The PDK used here is IHP SG13G2 with a modified .lib file: the timing, capacitance and power values were changed, while the .lef, .gds and wire RC files are unchanged. All results below are for the modified .lib, and differ from what the original PDK gives.

### config.mk
export PLATFORM = ihp-sg13g2
export DESIGN_NAME = seg7_scan_decoder
export DESIGN_NICKNAME = d
export VERILOG_FILES = /design/src/rtl/seg7_pkg.sv /design/src/rtl/seg7_decode.sv /design/src/rtl/seg7_scan_decoder.sv
export SDC_FILE = /design/constraint.sdc
export NUM_CORES = 1
export LEC_CHECK = 0
export BUFFER_PORTS_ARGS = -buffer_cell sg13g2_buf_2
export CAP_MARGIN = 20
export CORE_AREA = 20 20 120 123
export CTS_CLUSTER_SIZE = 4
export DETAILED_ROUTE_END_ITERATION = 12
export DIE_AREA = 0 0 140 143
export LIB_FILES = /design/modified/sg13g2_stdcell_typ_1p20V_25C.lib
export PLACE_DENSITY = 0.75
export SLEW_MARGIN = 20
export SYNTH_ARGS = -nofsm -noshare
export SYNTH_HDL_FRONTEND = slang
export SYNTH_SLANG_ARGS = --single-unit
### constraint.sdc
create_clock -name CLK -period 2.15 [get_ports CLK]
set_input_delay 0.43 -clock CLK [delete_from_list [all_inputs] [get_ports CLK]]
set_output_delay 0.43 -clock CLK [all_outputs]
set_load 0.005 [all_outputs]
### src/rtl/seg7_pkg.sv
// rtl/seg7_pkg.sv - shared 7-segment glyph constants and CA decode function
package seg7_pkg;

   // Active-high gfedcba patterns; the bus carries the inverse.
   localparam logic [6:0] GLYPH_0 = 7'h3F;
   localparam logic [6:0] GLYPH_1 = 7'h06;
   localparam logic [6:0] GLYPH_2 = 7'h5B;
   localparam logic [6:0] GLYPH_3 = 7'h4F;
   localparam logic [6:0] GLYPH_4 = 7'h66;
   localparam logic [6:0] GLYPH_5 = 7'h6D;
   localparam logic [6:0] GLYPH_6 = 7'h7D;
   localparam logic [6:0] GLYPH_7 = 7'h07;
   localparam logic [6:0] GLYPH_8 = 7'h7F;
   localparam logic [6:0] GLYPH_9 = 7'h6F;
   localparam logic [6:0] GLYPH_A = 7'h77;
   localparam logic [6:0] GLYPH_B = 7'h7C;
   localparam logic [6:0] GLYPH_C = 7'h39;
   localparam logic [6:0] GLYPH_D = 7'h5E;
   localparam logic [6:0] GLYPH_E = 7'h79;
   localparam logic [6:0] GLYPH_F = 7'h71;

   localparam logic [15:0][6:0] GLYPHS = {
      GLYPH_F, GLYPH_E, GLYPH_D, GLYPH_C, GLYPH_B, GLYPH_A, GLYPH_9, GLYPH_8,
      GLYPH_7, GLYPH_6, GLYPH_5, GLYPH_4, GLYPH_3, GLYPH_2, GLYPH_1, GLYPH_0
   };

   localparam logic [6:0] SEG_BLANK = 7'h7F;
   localparam logic [3:0] AN_IDLE   = 4'hF;

   typedef struct packed {
      logic       legal;
      logic       blank;
      logic [3:0] value;
   } seg_decode_t;

   function automatic seg_decode_t seg7_decode_ca(input logic [6:0] ca);
      seg_decode_t r;
      r = '0;
      if (ca == SEG_BLANK) begin
         r.blank = 1'b1;
      end else begin
         for (int i = 0; i < 16; i++) begin
            if (~ca == GLYPHS[i]) begin
               r.legal = 1'b1;
               r.value = 4'(i);
            end
         end
      end
      return r;
   endfunction

endpackage

### src/rtl/seg7_decode.sv
// rtl/seg7_decode.sv - combinational active-low CA to hex value lookup
module seg7_decode
   import seg7_pkg::*;
(
   input  logic [6:0] ca,
   output logic       legal,
   output logic       blank,
   output logic [3:0] value
);

   seg_decode_t dec;

   assign dec   = seg7_decode_ca(ca);
   assign legal = dec.legal;
   assign blank = dec.blank;
   assign value = dec.value;

endmodule

### src/rtl/seg7_scan_decoder.sv
// rtl/seg7_scan_decoder.sv - samples a multiplexed 7-seg bus and recovers per-digit hex values
module seg7_scan_decoder
   import seg7_pkg::*;
#(
   parameter int SETTLE_CYCLES = 4
)
(
   input  logic        CLK,
   input  logic        Reset,
   input  logic [6:0]  displayCA,
   input  logic [3:0]  displayAN,
   output logic [15:0] DigitVal,
   output logic [3:0]  DigitValid,
   output logic        FrameDone,
   output logic        ScanErr,
   output logic        PatternErr
);

   localparam int CW = $clog2(SETTLE_CYCLES + 1);
   localparam logic [CW-1:0] CNT_MAX    = CW'(SETTLE_CYCLES);
   localparam logic [CW-1:0] CNT_COMMIT = CW'(SETTLE_CYCLES - 1);

   logic [10:0]   sync1;
   logic [10:0]   s;
   logic [10:0]   prev;
   logic [CW-1:0] cnt;
   logic [3:0]    mask;

   logic [3:0] an;
   logic [6:0] ca;
   logic [3:0] an_low;
   logic       one_low;
   logic       multi_low;
   logic [1:0] idx;
   logic [3:0] mask_next;
   logic       commit;
   logic       dec_legal;
   logic       dec_blank;
   logic [3:0] dec_value;

   assign an = s[10:7];
   assign ca = s[6:0];

   seg7_decode u_decode (
      .ca    (ca),
      .legal (dec_legal),
      .blank (dec_blank),
      .value (dec_value)
   );

   // The count reaches SETTLE_CYCLES-1 exactly once per stable window, so a held value commits once.
   assign commit = (s == prev) && (cnt == CNT_COMMIT);

   assign an_low    = ~an;
   assign one_low   = (an_low != 4'h0) && ((an_low & (an_low - 4'h1)) == 4'h0);
   assign multi_low = (an_low != 4'h0) && !one_low;

   always_comb begin
      idx = 2'd0;
      for (int i = 0; i < 4; i++) begin
         if (an_low[i]) idx = 2'(i);
      end
   end

   assign mask_next = mask | (4'b0001 << idx);

   always_ff @(posedge CLK or negedge Reset) begin
      if (!Reset) begin
         sync1      <= {AN_IDLE, SEG_BLANK};
         s          <= {AN_IDLE, SEG_BLANK};
         prev       <= {AN_IDLE, SEG_BLANK};
         cnt        <= '0;
         mask       <= 4'h0;
         DigitVal   <= 16'h0000;
         DigitValid <= 4'h0;
         FrameDone  <= 1'b0;
         ScanErr    <= 1'b0;
         PatternErr <= 1'b0;
      end else begin
         sync1 <= {displayAN, displayCA};
         s     <= sync1;
         prev  <= s;

         if (s != prev) begin
            cnt <= '0;
         end else if (cnt != CNT_MAX) begin
            cnt <= cnt + 1'b1;
         end

         FrameDone  <= 1'b0;
         ScanErr    <= 1'b0;
         PatternErr <= 1'b0;

         if (commit) begin
            if (multi_low) begin
               ScanErr <= 1'b1;
            end else if (one_low) begin
               if (dec_legal) begin
                  DigitVal[{idx, 2'b00} +: 4] <= dec_value;
                  DigitValid[idx]             <= 1'b1;
               end else begin
                  DigitValid[idx] <= 1'b0;
                  if (!dec_blank) PatternErr <= 1'b1;
               end

               // Blank slots still count toward the frame; garbage does not.
               if (dec_legal || dec_blank) begin
                  if (mask_next == 4'hF) begin
                     FrameDone <= 1'b1;
                     mask      <= 4'h0;
                  end else begin
                     mask <= mask_next;
                  end
               end
            end
         end
      end
   end

endmodule
### ihp-sg13g2_excerpts/config.mk
# Excerpt of ihp-sg13g2/config.mk
# The design's config.mk overrides what is set with ?=.
export DONT_USE_CELLS += \
sg13g2_lgcp_1 \
sg13g2_sighold \
sg13g2_slgcp_1 \
sg13g2_dfrbp_2
export IO_PLACER_V ?= Metal2
export IO_PLACER_H ?= Metal3
export MIN_ROUTING_LAYER    ?= Metal2
export MAX_ROUTING_LAYER    ?= Metal5
### ihp-sg13g2_excerpts/tech.lef
# Excerpt of ihp-sg13g2/lef/sg13g2_tech.lef
LAYER Metal2
  TYPE ROUTING ;
  DIRECTION VERTICAL ;
  PITCH 0.48 ;
  WIDTH 0.20 ;
END Metal2
LAYER Metal3
  TYPE ROUTING ;
  DIRECTION HORIZONTAL ;
  PITCH 0.42 ;
  WIDTH 0.20 ;
END Metal3
LAYER Metal4
  TYPE ROUTING ;
  DIRECTION VERTICAL ;
  PITCH 0.48 ;
  WIDTH 0.20 ;
END Metal4
LAYER Metal5
  TYPE ROUTING ;
  DIRECTION HORIZONTAL ;
  PITCH 0.42 ;
  WIDTH 0.20 ;
END Metal5
# Excerpt of ihp-sg13g2/lef/sg13g2_stdcell.lef
SITE CoreSite
  CLASS CORE ;
  SIZE 0.48 BY 3.78 ;
END CoreSite
### ihp-sg13g2_excerpts/setRC.tcl
# Excerpt of ihp-sg13g2/setRC.tcl
# kohm/um and pF/um, for estimates until the routed wires are extracted.
set_layer_rc -layer Metal2 -resistance 2.53519E-03 -capacitance 1.69121E-04
set_layer_rc -layer Metal3 -resistance 1.54329E-03 -capacitance 1.82832E-04
set_layer_rc -layer Metal4 -resistance 6.31424E-04 -capacitance 1.66454E-04
set_layer_rc -layer Metal5 -resistance 6.84051E-04 -capacitance 8.57431E-05
set_wire_rc -signal -resistance 2.07259E-03 -capacitance 1.73072E-04
set_wire_rc -clock -resistance 2.48603E-03 -capacitance 1.44812E-04
### ihp-sg13g2_excerpts/modified/cells.lib
/* Modified .lib (not the original IHP SG13G2 values) */
/* Excerpt of the modified library that the flow read. It holds, for a selection of cell families,
   the type with the most instances after synthesis of the first run. It also covers part of the
   worst setup path after synthesis of the first run. Delay tables are given for some arcs of that
   path, cut to the rows and columns near its slews and loads. Of an arc's conditions, only those
   that set its delay on the path are kept. Further tables are examples, with their first few index
   points only. Everything else is left out. */
/* /design/modified/sg13g2_stdcell_typ_1p20V_25C.lib (modified) */
library (sg13g2_stdcell_typ_1p20V_25C) {
  delay_model : table_lookup;
  capacitive_load_unit (1,pf);
  leakage_power_unit : "1pW";
  time_unit : "1ns";
  voltage_unit : "1V";
  nom_voltage : 1.2;
  power_lut_template (POWER_7x7ds1) {
    variable_1 : input_transition_time;
    variable_2 : total_output_net_capacitance;
  }
  lu_table_template (TIMING_DELAY_7x7ds1) {
    variable_1 : input_net_transition;
    variable_2 : total_output_net_capacitance;
  }
  power_lut_template (passive_POWER_7x1ds1) {
    variable_1 : input_transition_time;
  }
  cell (sg13g2_a21oi_1) {
    area : 9.072;
    cell_leakage_power : 70.9757;
    pin (Y) {
      direction : "output";
      function : "!((A1*A2)+B1)";
      max_capacitance : 0.3;
      timing () {
        related_pin : "A1";
        timing_sense : negative_unate;
        timing_type : combinational;
        cell_rise (TIMING_DELAY_7x7ds1) {
          index_1 ("0.0186, 0.0966, 0.174");
          index_2 ("0.001, 0.0234");
          values ( \
            "0.068958, 0.262693", \
            "0.106792, 0.310408", \
            "0.127503, 0.350524" \
          );
        }
      }
    }
    pin (A1) {
      direction : "input";
      capacitance : 0.0037674;
      rise_capacitance : 0.0037324;
      fall_capacitance : 0.0038024;
    }
    pin (A2) {
      direction : "input";
      capacitance : 0.00381186;
      rise_capacitance : 0.00386977;
      fall_capacitance : 0.00375395;
    }
    pin (B1) {
      direction : "input";
      capacitance : 0.00359786;
      rise_capacitance : 0.003686;
      fall_capacitance : 0.00350974;
    }
  }
  cell (sg13g2_and2_1) {
    area : 9.072;
    cell_leakage_power : 114.216;
    pin (X) {
      direction : "output";
      function : "(A*B)";
      max_capacitance : 0.3;
      timing () {
        related_pin : "A";
        timing_sense : positive_unate;
        timing_type : combinational;
        cell_rise (TIMING_DELAY_7x7ds1) {
          index_1 ("0.0186, 0.0966, 0.174");
          index_2 ("0.001, 0.0234");
          values ( \
            "0.103424, 0.210728", \
            "0.15364, 0.262462", \
            "0.186593, 0.296704" \
          );
        }
      }
    }
    pin (A) {
      direction : "input";
      capacitance : 0.00305107;
      rise_capacitance : 0.00305324;
      fall_capacitance : 0.00304889;
    }
    pin (B) {
      direction : "input";
      capacitance : 0.00304334;
      rise_capacitance : 0.0031074;
      fall_capacitance : 0.00297929;
    }
  }
  cell (sg13g2_buf_1) {
    area : 7.2576;
    cell_leakage_power : 59.5712;
    pin (X) {
      direction : "output";
      function : "A";
      max_capacitance : 0.3;
      timing () {
        related_pin : "A";
        timing_sense : positive_unate;
        timing_type : combinational;
        cell_rise (TIMING_DELAY_7x7ds1) {
          index_1 ("0.0186, 0.0966");
          index_2 ("0.001, 0.0234");
          values ( \
            "0.0626231, 0.145297", \
            "0.104548, 0.188027" \
          );
        }
      }
    }
    pin (A) {
      direction : "input";
      capacitance : 0.00328192;
      rise_capacitance : 0.00332446;
      fall_capacitance : 0.00323937;
    }
  }
  cell (sg13g2_dfrbpq_1) {
    area : 48.9888;
    cell_leakage_power : 418.623;
    pin (Q) {
      direction : "output";
      function : "IQ";
      max_capacitance : 0.3;
      timing () {
        related_pin : "CLK";
        timing_sense : non_unate;
        timing_type : rising_edge;
        cell_rise (TIMING_DELAY_7x7ds1) {
          index_1 ("0.0186, 0.0966");
          index_2 ("0.0234, 0.039, 0.0648");
          values ( \
            "0.290238, 0.346982, 0.441132", \
            "0.34021, 0.397106, 0.490786" \
          );
        }
      }
    }
    pin (CLK) {
      direction : "input";
      capacitance : 0.00357289;
      rise_capacitance : 0.00383046;
      fall_capacitance : 0.00327238;
      internal_power () {
        rise_power (passive_POWER_7x1ds1) {
          index_1 ("0.0186, 0.0966");
          values ( \
            "0.0100526, 0.00970106" \
          );
        }
      }
    }
    pin (D) {
      direction : "input";
      capacitance : 0.00183131;
      rise_capacitance : 0.00181829;
      fall_capacitance : 0.00184434;
    }
    pin (RESET_B) {
      direction : "input";
      capacitance : 0.00656179;
      rise_capacitance : 0.0065746;
      fall_capacitance : 0.00655111;
    }
    ff (IQ,IQN) {
      clear : "RESET_B'";
      clocked_on : "CLK";
      next_state : "D";
    }
  }
  cell (sg13g2_inv_1) {
    area : 5.4432;
    cell_leakage_power : 61.1131;
    pin (Y) {
      direction : "output";
      function : "!(A)";
      max_capacitance : 0.3;
      timing () {
        related_pin : "A";
        timing_sense : negative_unate;
        timing_type : combinational;
        cell_rise (TIMING_DELAY_7x7ds1) {
          index_1 ("0.0186, 0.0966, 0.174");
          index_2 ("0.001, 0.0234, 0.039");
          values ( \
            "0.0306414, 0.126496, 0.190924", \
            "0.0593518, 0.189795, 0.25679", \
            "0.0736944, 0.239935, 0.314743" \
          );
        }
      }
    }
    pin (A) {
      direction : "input";
      capacitance : 0.00295347;
      rise_capacitance : 0.00300678;
      fall_capacitance : 0.00290018;
    }
  }
  cell (sg13g2_mux2_1) {
    area : 18.144;
    cell_leakage_power : 137.95;
    pin (X) {
      direction : "output";
      function : "(!S*A0)+(S*A1)";
      max_capacitance : 0.3;
      timing () {
        related_pin : "S";
        timing_sense : negative_unate;
        timing_type : combinational;
        when : "(A0 * !A1)";
        cell_fall (TIMING_DELAY_7x7ds1) {
          index_1 ("0.174, 0.3294");
          index_2 ("0.001, 0.0234");
          values ( \
            "0.228054, 0.305801", \
            "0.264063, 0.34192" \
          );
        }
      }
    }
    pin (A0) {
      direction : "input";
      capacitance : 0.00369813;
      rise_capacitance : 0.0037546;
      fall_capacitance : 0.00364165;
    }
    pin (A1) {
      direction : "input";
      capacitance : 0.00383653;
      rise_capacitance : 0.00389278;
      fall_capacitance : 0.00378029;
    }
    pin (S) {
      direction : "input";
      capacitance : 0.00671691;
      rise_capacitance : 0.00677846;
      fall_capacitance : 0.00665536;
    }
  }
  cell (sg13g2_nand2_1) {
    area : 7.2576;
    cell_leakage_power : 55.247;
    pin (Y) {
      direction : "output";
      function : "!(A*B)";
      max_capacitance : 0.3;
    }
    pin (A) {
      direction : "input";
      capacitance : 0.00415574;
      rise_capacitance : 0.0042158;
      fall_capacitance : 0.00409568;
    }
    pin (B) {
      direction : "input";
      capacitance : 0.00428849;
      rise_capacitance : 0.00445828;
      fall_capacitance : 0.00411869;
    }
  }
  cell (sg13g2_nand4_1) {
    area : 10.8864;
    pin (Y) {
      direction : "output";
      function : "!(A*B*C*D)";
      max_capacitance : 0.3;
      timing () {
        related_pin : "D";
        timing_sense : negative_unate;
        timing_type : combinational;
        cell_fall (TIMING_DELAY_7x7ds1) {
          index_1 ("0.0186, 0.0966, 0.174, 0.3294, 0.6408");
          index_2 ("0.001, 0.0234, 0.039");
          values ( \
            "0.0945702, 0.297415, 0.43712", \
            "0.124025, 0.330583, 0.4707", \
            "0.14421, 0.357317, 0.498048", \
            "0.173839, 0.403577, 0.547846", \
            "0.213903, 0.48151, 0.635665" \
          );
        }
      }
    }
    pin (A) {
      direction : "input";
      capacitance : 0.00413428;
      rise_capacitance : 0.00417956;
      fall_capacitance : 0.004089;
    }
    pin (B) {
      direction : "input";
      capacitance : 0.00433489;
      rise_capacitance : 0.00447405;
      fall_capacitance : 0.00419571;
    }
    pin (C) {
      direction : "input";
      capacitance : 0.00436186;
      rise_capacitance : 0.00451932;
      fall_capacitance : 0.0042044;
    }
    pin (D) {
      direction : "input";
      capacitance : 0.00431905;
      rise_capacitance : 0.00449463;
      fall_capacitance : 0.00414348;
    }
  }
  cell (sg13g2_nor2_1) {
    area : 7.2576;
    cell_leakage_power : 77.1189;
    pin (Y) {
      direction : "output";
      function : "!(A+B)";
      max_capacitance : 0.3;
    }
    pin (A) {
      direction : "input";
      capacitance : 0.0035576;
      rise_capacitance : 0.00352425;
      fall_capacitance : 0.00359094;
    }
    pin (B) {
      direction : "input";
      capacitance : 0.0034153;
      rise_capacitance : 0.00350154;
      fall_capacitance : 0.00332905;
    }
  }
  cell (sg13g2_nor2_2) {
    area : 10.8864;
    pin (Y) {
      direction : "output";
      function : "!(A+B)";
      max_capacitance : 0.3;
      timing () {
        related_pin : "B";
        timing_sense : negative_unate;
        timing_type : combinational;
        cell_rise (TIMING_DELAY_7x7ds1) {
          index_1 ("0.3294, 0.6408");
          index_2 ("0.001, 0.0234, 0.039");
          values ( \
            "0.107509, 0.286996, 0.373362", \
            "0.134431, 0.373128, 0.485694" \
          );
        }
      }
    }
    pin (A) {
      direction : "input";
      capacitance : 0.00678988;
      rise_capacitance : 0.00673639;
      fall_capacitance : 0.00684338;
    }
    pin (B) {
      direction : "input";
      capacitance : 0.00655705;
      rise_capacitance : 0.00672881;
      fall_capacitance : 0.00638529;
    }
  }
  cell (sg13g2_nor4_2) {
    area : 21.7728;
    pin (Y) {
      direction : "output";
      function : "!(A+B+C+D)";
      max_capacitance : 0.6;
      timing () {
        related_pin : "C";
        timing_sense : negative_unate;
        timing_type : combinational;
        cell_rise (TIMING_DELAY_7x7ds1) {
          index_1 ("0.174, 0.3294");
          index_2 ("0.001, 0.0468");
          values ( \
            "0.183512, 0.583684", \
            "0.21547, 0.652583" \
          );
        }
      }
    }
    pin (A) {
      direction : "input";
      capacitance : 0.00673789;
      rise_capacitance : 0.00666005;
      fall_capacitance : 0.00681572;
    }
    pin (B) {
      direction : "input";
      capacitance : 0.00668908;
      rise_capacitance : 0.00666878;
      fall_capacitance : 0.00670936;
    }
    pin (C) {
      direction : "input";
      capacitance : 0.00663631;
      rise_capacitance : 0.00666918;
      fall_capacitance : 0.00660344;
    }
    pin (D) {
      direction : "input";
      capacitance : 0.00647474;
      rise_capacitance : 0.00669086;
      fall_capacitance : 0.00625863;
    }
  }
  cell (sg13g2_o21ai_1) {
    area : 9.072;
    cell_leakage_power : 88.648;
    pin (Y) {
      direction : "output";
      function : "!((A1+A2)*B1)";
      max_capacitance : 0.3;
      timing () {
        related_pin : "A1";
        timing_sense : negative_unate;
        timing_type : combinational;
        cell_rise (TIMING_DELAY_7x7ds1) {
          index_1 ("0.0186, 0.0966");
          index_2 ("0.001, 0.0234");
          values ( \
            "0.0688467, 0.230336", \
            "0.0982087, 0.263713" \
          );
        }
      }
      internal_power () {
        related_pin : "B1";
        rise_power (POWER_7x7ds1) {
          index_1 ("0.0186, 0.0966");
          index_2 ("0.001, 0.0234, 0.039");
          values ( \
            "0.000914854, 0.00119228, 0.00118816", \
            "0.000832005, 0.00106478, 0.00108583" \
          );
        }
      }
    }
    pin (A1) {
      direction : "input";
      capacitance : 0.00438302;
      rise_capacitance : 0.00450343;
      fall_capacitance : 0.0042626;
    }
    pin (A2) {
      direction : "input";
      capacitance : 0.00434278;
      rise_capacitance : 0.0045858;
      fall_capacitance : 0.00409976;
    }
    pin (B1) {
      direction : "input";
      capacitance : 0.00417252;
      rise_capacitance : 0.00428951;
      fall_capacitance : 0.00405553;
    }
  }
  cell (sg13g2_or2_1) {
    area : 9.072;
    cell_leakage_power : 96.5118;
    pin (X) {
      direction : "output";
      function : "(A+B)";
      max_capacitance : 0.3;
      timing () {
        related_pin : "A";
        timing_sense : positive_unate;
        timing_type : combinational;
        cell_rise (TIMING_DELAY_7x7ds1) {
          index_1 ("0.0186, 0.0966, 0.174");
          index_2 ("0.001, 0.0234, 0.039");
          values ( \
            "0.105969, 0.230001, 0.311655", \
            "0.175837, 0.300853, 0.382606", \
            "0.220894, 0.347544, 0.429221" \
          );
        }
      }
    }
    pin (A) {
      direction : "input";
      capacitance : 0.00382656;
      rise_capacitance : 0.00381192;
      fall_capacitance : 0.00384119;
    }
    pin (B) {
      direction : "input";
      capacitance : 0.00356054;
      rise_capacitance : 0.00364089;
      fall_capacitance : 0.00348017;
    }
  }
  cell (sg13g2_xnor2_1) {
    area : 14.5152;
    cell_leakage_power : 138.285;
    pin (Y) {
      direction : "output";
      function : "!(A^B)";
      max_capacitance : 0.3;
      timing () {
        related_pin : "A";
        timing_sense : non_unate;
        timing_type : combinational;
        cell_rise (TIMING_DELAY_7x7ds1) {
          index_1 ("0.174, 0.3294");
          index_2 ("0.001, 0.0234");
          values ( \
            "0.141637, 0.352305", \
            "0.174288, 0.422582" \
          );
        }
      }
      internal_power () {
        related_pin : "B";
        rise_power (POWER_7x7ds1) {
          index_1 ("0.0186, 0.0966");
          index_2 ("0.001, 0.0234");
          values ( \
            "0.00413642, 0.00411923", \
            "0.00396108, 0.00404306" \
          );
        }
      }
    }
    pin (A) {
      direction : "input";
      capacitance : 0.00590288;
      rise_capacitance : 0.00593773;
      fall_capacitance : 0.00586803;
    }
    pin (B) {
      direction : "input";
      capacitance : 0.00534273;
      rise_capacitance : 0.00536509;
      fall_capacitance : 0.00532036;
    }
  }
}
# results with the modified .lib
# Cells and area after synthesis of the first run, for the excerpt's cell types
[synth_cell_usage]
columns = ["lib_cell", "n", "area_um2"]
rows = [
  ["dfrbpq_1", 63, 3086.3],
  ["o21ai_1", 28, 254.0],
  ["inv_1", 21, 114.3],
  ["nand2_1", 19, 137.9],
  ["xnor2_1", 13, 188.7],
  ["nor2_1", 11, 79.8],
  ["mux2_1", 10, 181.4],
  ["a21oi_1", 9, 81.6],
  ["nand4_1", 6, 65.3],
  ["and2_1", 4, 36.3],
  ["buf_1", 3, 21.8],
  ["nor4_2", 2, 43.5],
  ["or2_1", 2, 18.1],
  ["nor2_2", 1, 10.9],
  ["types not in the excerpt (17)", 56, 611.3],
  ["all cells", 248, 4931.4],
]

# Cell delays on the worst setup path before layout of the first run
# OpenSTA, ideal clock, no wires.
[synth_launch]
path_kind = "register to register"
launch_clk_at_ns = 0.0000
[synth_path_arcs]
columns = ["lib_cell", "arc", "edge_in_out", "in_slew_ns", "output_load_pF", "arc_delay_ns"]
rows = [
  ["dfrbpq_1", "CLK->Q", "rise->rise", 0.0000, 0.0343, 0.3179],
  ["xnor2_1", "A->Y", "rise->rise", 0.1922, 0.0090, 0.2219],
  ["nand4_1", "D->Y", "rise->fall", 0.1698, 0.0139, 0.2658],
  ["nor4_2", "C->Y", "fall->rise", 0.2261, 0.0174, 0.3424],
  ["nand4_1", "D->Y", "rise->fall", 0.3149, 0.0303, 0.4633],
  ["nor2_2", "B->Y", "fall->rise", 0.4206, 0.0169, 0.2554],
  ["mux2_1", "S->X", "rise->fall", 0.2190, 0.0018, 0.2414],
]
[synth_capture]
t_arrival_ns = 2.1080
t_required_ns = 1.9859
slack_ns = -0.1222

# results with the modified .lib
==> flow_summary.json, run 1 <==
{
  "status": "complete, but fails checks",
  "violations": "max-fanout violations",
  "cts_buffer_depth": 2,
  "drv_fanout": 1,
  "clkLatencyLatePin_ns": 0.51,
  "rows": 26,
  "startpoint_type": "flip-flop",
  "stdcell_count": 367,
  "place_area_mm2": 0.00558,
  "period_minus_slack_ns": 2.10,
  "drt_pass1_iterations": 4,
  "pin_count": 36,
  "leakage_nw": 159,
  "power_density_mw_per_mm2": 404,
  "io_buffers": 35,
  "synthTopCellsByArea": "dfrbpq_1 63%, o21ai_1 5.2%, xnor2_1 3.8%",
  "synthCells": 248,
  "netlist_top_cells_count": "63 x dfrbpq_1, 28 x o21ai_1, 21 x inv_1",
  "cp-end-kind": "flip-flop",
  "peakVddDrop_uv": 2930,
  "vias_per_cell": 5.76,
  "cp_max_fo": 4,
  "grt_max_degree": 17,
  "place_hpwl_um": 6540,
  "dieWidth_um": 140,
  "crit_required_ns": 2.51,
  "area_growth_pct": 25.2,
  "grt_pass1_wl_um": 13400,
  "ant_nets": 0,
  "synthFlopType": "dfrbpq_1",
  "routedWlPerCell_um": 23.3,
  "final_nets": 367,
  "ys_seq_area_frac": 0.626,
  "tightestPinTransition_ns": 0.354,
  "grt.metal4_usage": 0,
  "cts_tree": "built",
  "coreArea_mm2": 0.00981,
  "ctsHoldBuffers": 0,
  "timing.rr.start": "s[1]",
  "regToRegEndpoint": "DigitVal[5]",
  "cts_root_buf": "buf_4",
  "yosysTopAreaCell": "dfrbpq_1",
  "busiest_layer": "Metal2",
  "ff2ff_path_depth": 6,
  "vias": 2113,
  "rsz0062_at_grt": "true",
  "grt_overflow_total": 0,
  "grt_use_metal2": 0.168,
  "crit_family": "simple AND/OR/NAND/NOR gates",
  "hold_viol": 0,
  "dp_cells": 326,
  "fin_crit_sh": 0.979,
  "ys_warn_count": 1,
  "stdcell_area_mm2": 0.00618,
  "synth_compound_area_frac": 0.0949,
  "ys_types": 31,
  "grt_pass1_vias": 2113,
  "maxSlewHeadroom": 0.859,
  "fmax_mhz": 475,
  "clock-skew-final_ns": 0.00555,
  "cp_slowest_cell": "nor4_2",
  "grtUsagemetal3": 0.0893,
  "drt_wl_total_um": 8560,
  "r2r_slack_ns": 0.05,
  "maxSlewViolCount": 0,
  "finalPower_mw": 2.49,
  "die_height_um": 143,
  "cts_num_sinks": 63,
  "setup_viol": 0,
  "critical_path_class": "reg -> reg",
  "gp_congestion": 0.496,
  "htreeDepth": 4,
  "crit_arrival_ns": 2.46,
  "grt_antenna_before_repair": 0,
  "path_cells": "xnor2_1, nand4_1, nor4_2, nand4_1, nor2_2, mux2_1",
  "cts_buffers": 17,
  "crit_buf_inv": 0,
  "first_iter_violations": 173,
  "crit_start": "s[1]",
  "clkTransAtPathRegs_ns": 0.05,
  "critPathCapture": "DigitVal[5]",
  "drc": 0,
  "postLayoutCoreUtil": 0.629,
  "max_stage_delay_ns": 0.33,
  "ys_ff_latch": 63,
  "synth_most_common_cell": "dfrbpq_1",
  "setup_ws_ns": 0.0452,
  "synthXorXnorAreaFrac": 0.0442,
  "synth_comb_area_leader": "simple AND/OR/NAND/NOR gates",
  "maxCapViolCount": 0,
  "diodes": 0,
  "syn_nets": 261,
  "nWellTaps": 0,
  "netlist_area_mm2": 0.00493,
  "drive_gt1_frac": 0.229,
  "cp.depth": 6,
  "syn_area_per_cell_um2": 19.9,
  "critPathMostFrequentCell": "nand4_1",
  "grt.total_usage": 0.0615,
  "die_area_mm2": 0.0200,
  "muxShareOfSynthArea": 0.0368,
  "pre_cts_ws_ns": -0.0624,
  "synthSimpleGateAreaFrac": 0.166,
  "hp-class": "in -> reg",
  "synth_top_area_frac": 0.626,
  "initial_utilization": 0.503
}
## power breakdown
group          switching [mW]  internal, mW  total, mW
Sequential             0.0129          1.45       1.46
Combinational          0.0818        0.0336      0.115
Clock                   0.426         0.492      0.919
## flip-flops by register name (all words and copies together), names as in the netlist
name,flops
DigitValid,4
s,11
prev,11
mask,4
FrameDone,1
sync1,11
DigitVal,16
ScanErr,1
cnt,3
PatternErr,1
## how the worst min path moves through the flow
| stage | startpoint | end | slack, ns | cells after the start |
|---|---|---|---|---|
| after global routing | displayCA[6] | sync1[6] | 0.02 | 2 |
| final | displayAN[2] | sync1[9] | 0.06 | 2 |
| after floorplan | sync1[1] | s[1] | 0.24 | 0 |
| after global placement | sync1[2] | s[2] | 0.25 | 0 |
| after CTS | displayCA[6] | sync1[6] | 0.04 | 2 |
| after detailed placement | sync1[6] | s[6] | 0.25 | 0 |
## final cells by class
type                       instances  area, µm²
clock buffer                      18        401
clock inverter                    14       76.2
multi-input combinational        159       1720
fill                             483       3640
timing repair buffer              92        758
inverter                          21        114
sequential                        63       3110
## repair_timing
action,4_1_cts,5_1_grt
setup buffers,0,9
pin swaps,5,16
resized for setup,3,12
gates cloned,0,0
endpoints found under the setup margin,9,25
## per-stage QoR
step           setup TNS (ns)  hold WS (ns)
2_1_floorplan          -0.117         0.244
4_1_cts                     0        0.0429
5_1_grt                -0.522        0.0225
6_report                    0        0.0588
3_5_place_dp           -0.124         0.245
3_3_place_gp           -0.199         0.245
## placed cells by master (no fill, tap or decap), types with 8 or more instances in the layout
master	n
o21ai_1	28
nor2b_1	9
buf_8	16
buf_2	43
xnor2_1	13
buf_1	48
dfrbpq_1	52
inv_1	35
dfrbpq_2	11
nor2_1	9
a21oi_1	8
mux2_1	10
nand2_1	19
## logic make-up after synthesis
logic type / after synthesis
xor+xnor: 15
buf+inv: 26
simple gates: 86
mux: 10
compound gates: 48
flops: 63
## layer usage
metal	share of wire	wire, µm
Metal2	0.59	5010
Metal3	0.40	3390
Metal4	0.018	156
Metal5	0	0
## worst reg2reg max path: stages (launching register included)
cell	delay (ns)
dfrbpq_2	0.29
xnor2_1	0.22
nand4_1	0.30
nor4_2	0.33
nand4_1	0.30
nor2_2	0.27
mux2_1	0.25
(Power assumes the default switching activity.)
==> run 2: changes to the inputs <==
- CORE_AREA: 20 20 120 123 -> 20 20 119 122
- CTS_BUF_LIST: unset -> sg13g2_buf_2
- DIE_AREA: 0 0 140 143 -> 0 0 139 142
- PLACE_DENSITY: 0.75 -> 0.77
# results with the modified .lib
==> run 2 against run 1 <==
  * The run still ends with max-fanout violations unresolved
  * Sequential share of layout area rose by 1.8 points
  * Worst setup slack improved by 0.059 ns
  * Power is 18% lower
  * Final cell count increased by 0.27%
  * Global-route usage about the same
  * Critical endpoint unchanged
  * Largest power group unchanged
  * Highest routed layer unchanged
==> flow_summary.json, run 2 (synthesized netlist as in run 1, its figures left out) <==
{
  "status": "complete, but fails checks",
  "violations": "max-fanout violations",
  "hp-class": "in -> reg",
  "place_hpwl_um": 6410,
  "gp_congestion": 0.491,
  "largest_register_ffs": 16,
  "final_cell_mix": "62 x buf_2, 53 x dfrbpq_1, 45 x buf_1, 35 x inv_1, 28 x o21ai_1",
  "grt_pass1_wl_um": 13400,
  "grtUsagemetal3": 0.0930,
  "diodes": 0,
  "vias_per_cell": 5.71,
  "rsz0062_at_grt": "true",
  "startpoint_type": "flip-flop",
  "fin_crit_sh": 0.952,
  "clkTransAtPathRegs_ns": 0.09,
  "nWellTaps": 0,
  "grt_max_degree": 17,
  "final_common_cell": "buf_2",
  "cts_tree": "built",
  "maxSlewViolCount": 0,
  "clkLatencyLatePin_ns": 0.46,
  "grt_antenna_before_repair": 0,
  "htreeDepth": 4,
  "cp_max_fo": 8,
  "cts_buffers": 17,
  "busiest_layer": "Metal2",
  "maxCapViolCount": 0,
  "crit_arrival_ns": 2.37,
  "timing.setup.tns_ns": 0,
  "cp-end-kind": "flip-flop",
  "setup_viol": 0,
  "coreArea_mm2": 0.00967,
  "peakVddDrop_uv": 5680,
  "routed-wl-metal3_um": 3400,
  "die_area_mm2": 0.0197,
  "ant_nets": 0,
  "clock-skew-final_ns": 0.0172,
  "critical_path_class": "reg -> reg",
  "grt.total_usage": 0.0610,
  "drc": 0,
  "vias": 2100,
  "grt_overflow_total": 0,
  "tightestPinTransition_ns": 0.385,
  "leakage_nw": 157,
  "place_area_mm2": 0.00558,
  "grt.metal4_usage": 0,
  "hold_viol": 0,
  "routedWlPerCell_um": 22.6,
  "drv_fanout": 1,
  "grt_pass1_vias": 2176,
  "final_nets": 368,
  "pre_cts_ws_ns": -0.0189,
  "cts_root_buf": "buf_2",
  "drt_wl_total_um": 8310,
  "stdcell_area_mm2": 0.00596,
  "setup_ws_ns": 0.104,
  "crit_required_ns": 2.47,
  "wirelength_metal2_um": 4720,
  "initial_utilization": 0.510,
  "maxSlewHeadroom": 0.846,
  "pin_count": 36,
  "area_growth_pct": 20.8,
  "io_buffers": 35,
  "rows": 26,
  "cts_num_sinks": 63,
  "route.metal4.wl_um": 180,
  "cts_buffer_depth": 2,
  "die_height_um": 142,
  "drt_pass1_iterations": 4,
  "regMostFlops": "DigitVal",
  "first_iter_violations": 65,
  "fmax_mhz": 489,
  "drive_gt1_frac": 0.236,
  "grt_use_metal2": 0.160,
  "dieWidth_um": 139,
  "power_density_mw_per_mm2": 342,
  "period_minus_slack_ns": 2.05
}
-- run 2: changes by cell type in the layout (fill, tap and decap cells not counted), sizes merged --
cell and change:
buf +1
-- run 2: final timing paths --
path	startpoint	end	cells after the start	slack (ns)
max	s[4]	DigitVal[5]	8	0.10
min	displayAN[3]	sync1[10]	2	0.1
max reg2reg	s[4]	DigitVal[5]	8	0.10
min reg2reg	sync1[5]	s[5]	0	0.25
max in group asynchronous	Reset	DigitVal[15]	3	1.21
min in group asynchronous	Reset	DigitVal[5]	1	0.20
-- run 2: repair_timing --
item / 4_1_cts / 5_1_grt
setup buffers: 0 / 10
setup endpoints to repair: 9 / 25
hold buffers: 0 / 0
pin swaps: 0 / 13
endpoints found under the hold margin: 0 / 0
resized for setup: 4 / 15
-- run 2: worst max-delay path: stages (launching register included) --
cell and delay, ns:
dfrbpq_2 0.32, buf_4 0.19, nand2b_1 0.12, nor4_1 0.20, or2_2 0.36, nor3_2 0.15
buf_1 0.16, nor2_2 0.16, mux2_1 0.24
-- run 2: area by class of cell --
cell class | instances | area, µm²
fill | 490 | 3710
sequential | 63 | 3100
multi-input combinational | 159 | 1710
timing repair buffer | 93 | 784
clock buffer | 18 | 163
inverter | 21 | 114
clock inverter | 14 | 76.2
-- run 2: per-stage QoR --
stage | instances | util | total power [mW] | hold slack (ns)
final | 368 | 0.616 | 2.04 | 0.0951
after CTS | 358 | 0.603 | 2.04 | 0.0717
after global routing | 368 | 0.616 | 2.10 | 0.0199
after floorplan | 248 | - | 1.53 | 0.244
after detailed placement | 326 | 0.577 | 1.59 | 0.245
after global placement | 326 | 0.577 | 1.58 | 0.245
-- run 2: routing by layer --
layer,vias up,share of wire
Metal1,1126,-
Metal2,932,0.57
Metal3,42,0.41
Metal4,0,0.022
Metal5,-,0
-- run 2: report_power, final --
| group | total (mW) | internal [mW] | switching, mW |
|---|---|---|---|
| clock network | 0.473 | 0.146 | 0.327 |
| logic | 0.115 | 0.0348 | 0.0800 |
| registers | 1.45 | 1.43 | 0.0140 |
| total | 2.04 | 1.62 | 0.421 |
==> run 3: changes to the inputs <==
- CORE_AREA: 20 20 119 122 -> 20 20 114 117
- DIE_AREA: 0 0 139 142 -> 0 0 134 137
- PLACE_DENSITY: 0.77 -> 0.81
- clock period: 2.15 -> 2.1 ns (I/O delays scaled with it)
# results with the modified .lib
==> run 3 against run 2 <==
  * The run still ends with max-fanout violations unresolved
  * Highest routed layer is now Metal5
  * Largest power group unchanged
  * Final area grew 1.8%
  * Worst hold slack worse by 0.0028 ns
  * Via count rose by 6.8%
==> flow_summary.json, run 3 (synthesized netlist as in run 1, its figures left out) <==
{
  "drive_gt1_frac": 0.269,
  "first_iter_violations": 144,
  "ant_nets": 0,
  "routedWlPerCell_um": 24.1,
  "hold_viol": 0,
  "htreeDepth": 4,
  "dieWidth_um": 134,
  "maxSlewViolCount": 0,
  "grt_antenna_before_repair": 0,
  "leakage_nw": 115,
  "largest_register_ffs": 16,
  "vias_per_cell": 5.98,
  "timing.rr.start": "s[8]",
  "final_cell_mix": "66 x buf_2, 51 x dfrbpq_1, 51 x buf_1, 34 x inv_1, 28 x o21ai_1",
  "peakVddDrop_uv": 2960,
  "r2r_slack_ns": 0.06,
  "cts_buffers": 17,
  "clock-skew-final_ns": 0.0196,
  "maxSlewHeadroom": 0.788,
  "place_hpwl_um": 6660,
  "cts_tree": "built",
  "setup_viol": 0,
  "period_minus_slack_ns": 2.04,
  "clkLatencyLatePin_ns": 0.47,
  "grt_pass1_wl_um": 14000,
  "tightestPinTransition_ns": 0.533,
  "cts_buffer_depth": 2,
  "stdcell_count": 375,
  "grt_overflow_total": 0,
  "nWellTaps": 0,
  "regMostFlops": "DigitVal",
  "grt_max_degree": 17,
  "cp-end-kind": "flip-flop",
  "pre_cts_ws_ns": -0.165,
  "ctsHoldBuffers": 0,
  "gp_congestion": 0.513,
  "fmax_mhz": 491,
  "power_density_mw_per_mm2": 345,
  "grt_pass1_vias": 2142,
  "die_area_mm2": 0.0184,
  "holdWs_ns": 0.0922,
  "drc": 0,
  "ff2ff_path_depth": 7,
  "dp_cells": 326,
  "cts_num_sinks": 63,
  "cp_max_fo": 6,
  "status": "complete, but fails checks",
  "postLayoutCoreUtil": 0.714,
  "final_nets": 376,
  "clkTransAtPathRegs_ns": 0.08,
  "startpoint_type": "flip-flop",
  "rsz0062_at_grt": "true",
  "regToRegEndpoint": "DigitVal[9]",
  "timing.setup.tns_ns": 0,
  "maxCapViolCount": 0,
  "initial_utilization": 0.581,
  "violations": "max-fanout violations",
  "rows": 24,
  "diodes": 0,
  "hp-class": "in -> reg",
  "fin_crit_sh": 0.970,
  "die_height_um": 137,
  "holdPathStages": 2,
  "critical_path_class": "reg -> reg",
  "holdPathEnd": "sync1[1]",
  "crit_required_ns": 2.42,
  "crit_arrival_ns": 2.35,
  "area_growth_pct": 23.0,
  "worstHoldStart": "displayCA[1]",
  "pin_count": 36,
  "vias": 2242,
  "grt.total_usage": 0.0698,
  "setup_ws_ns": 0.0625,
  "coreArea_mm2": 0.00849,
  "drv_fanout": 1,
  "nFillCells": 383,
  "io_buffers": 35,
  "drt_pass1_iterations": 4,
  "final_common_cell": "buf_2",
  "drt_wl_total_um": 9050,
  "cts_root_buf": "buf_2"
}
## run 3: cell count changes in the layout (fill, tap and decap cells not counted), sizes merged
cell	before	now
inv	35	34
buf	111	119
## run 3: how the worst max path moves through the flow
| stage | to | start | depth (start not counted) |
|---|---|---|---|
| final | DigitVal[9] | s[8] | 7 |
| after floorplan | DigitVal[4] | s[8] | 6 |
| after global routing | DigitVal[3] | s[0] | 9 |
| after global placement | DigitVal[0] | s[3] | 7 |
| after detailed placement | DigitVal[1] | s[3] | 7 |
| after CTS | DigitVal[12] | s[4] | 7 |
## run 3: timing repair
item | in CTS | in global routing
endpoints found under the setup margin | 23 | 26
setup buffers | 4 | 14
pin swaps | 6 | 23
resized for setup | 9 | 20
## run 3: layout make-up
type	count	area, µm²	share of cell area
clock buffers	18	163	0.0269
repair buffers	101	835	0.138
flip-flops and latches	63	3110	0.513
multi-input cells	159	1770	0.292
clock inverters	13	70.8	0.0117
inverters	21	114	0.0189
## run 3: per-stage QoR
step / area [µm²] / total power, mW
6_report: 6060 / 2.09
5_1_grt: 6060 / 2.16
4_1_cts: 5880 / 2.08
3_5_place_dp: 5580 / 1.63
3_3_place_gp: 5580 / 1.62
2_1_floorplan: 4940 / 1.57
## run 3: per-layer routing
layer / track usage / wire length [µm] / part of all wire
Metal3: 0.103 / 3530 / 0.39
Metal4: 0.00125 / 276 / 0.031
Metal2: 0.184 / 5220 / 0.58
Metal5: 0 / 21 / 0.0023
## run 3: critical path, stage by stage (launching register included)
cell and delay [ns]:
dfrbpq_2 0.33, xnor2_1 0.22, nand4_1 0.25, nor4_2 0.31, buf_2 0.23, nand2_2 0.12, nor2_2 0.20, mux2_1 0.23
## run 3: report_power, final
group / switching [mW] / internal (mW) / total, mW
Combinational: 0.0893 / 0.0381 / 0.127
Clock: 0.329 / 0.149 / 0.478
Sequential: 0.0144 / 1.47 / 1.48
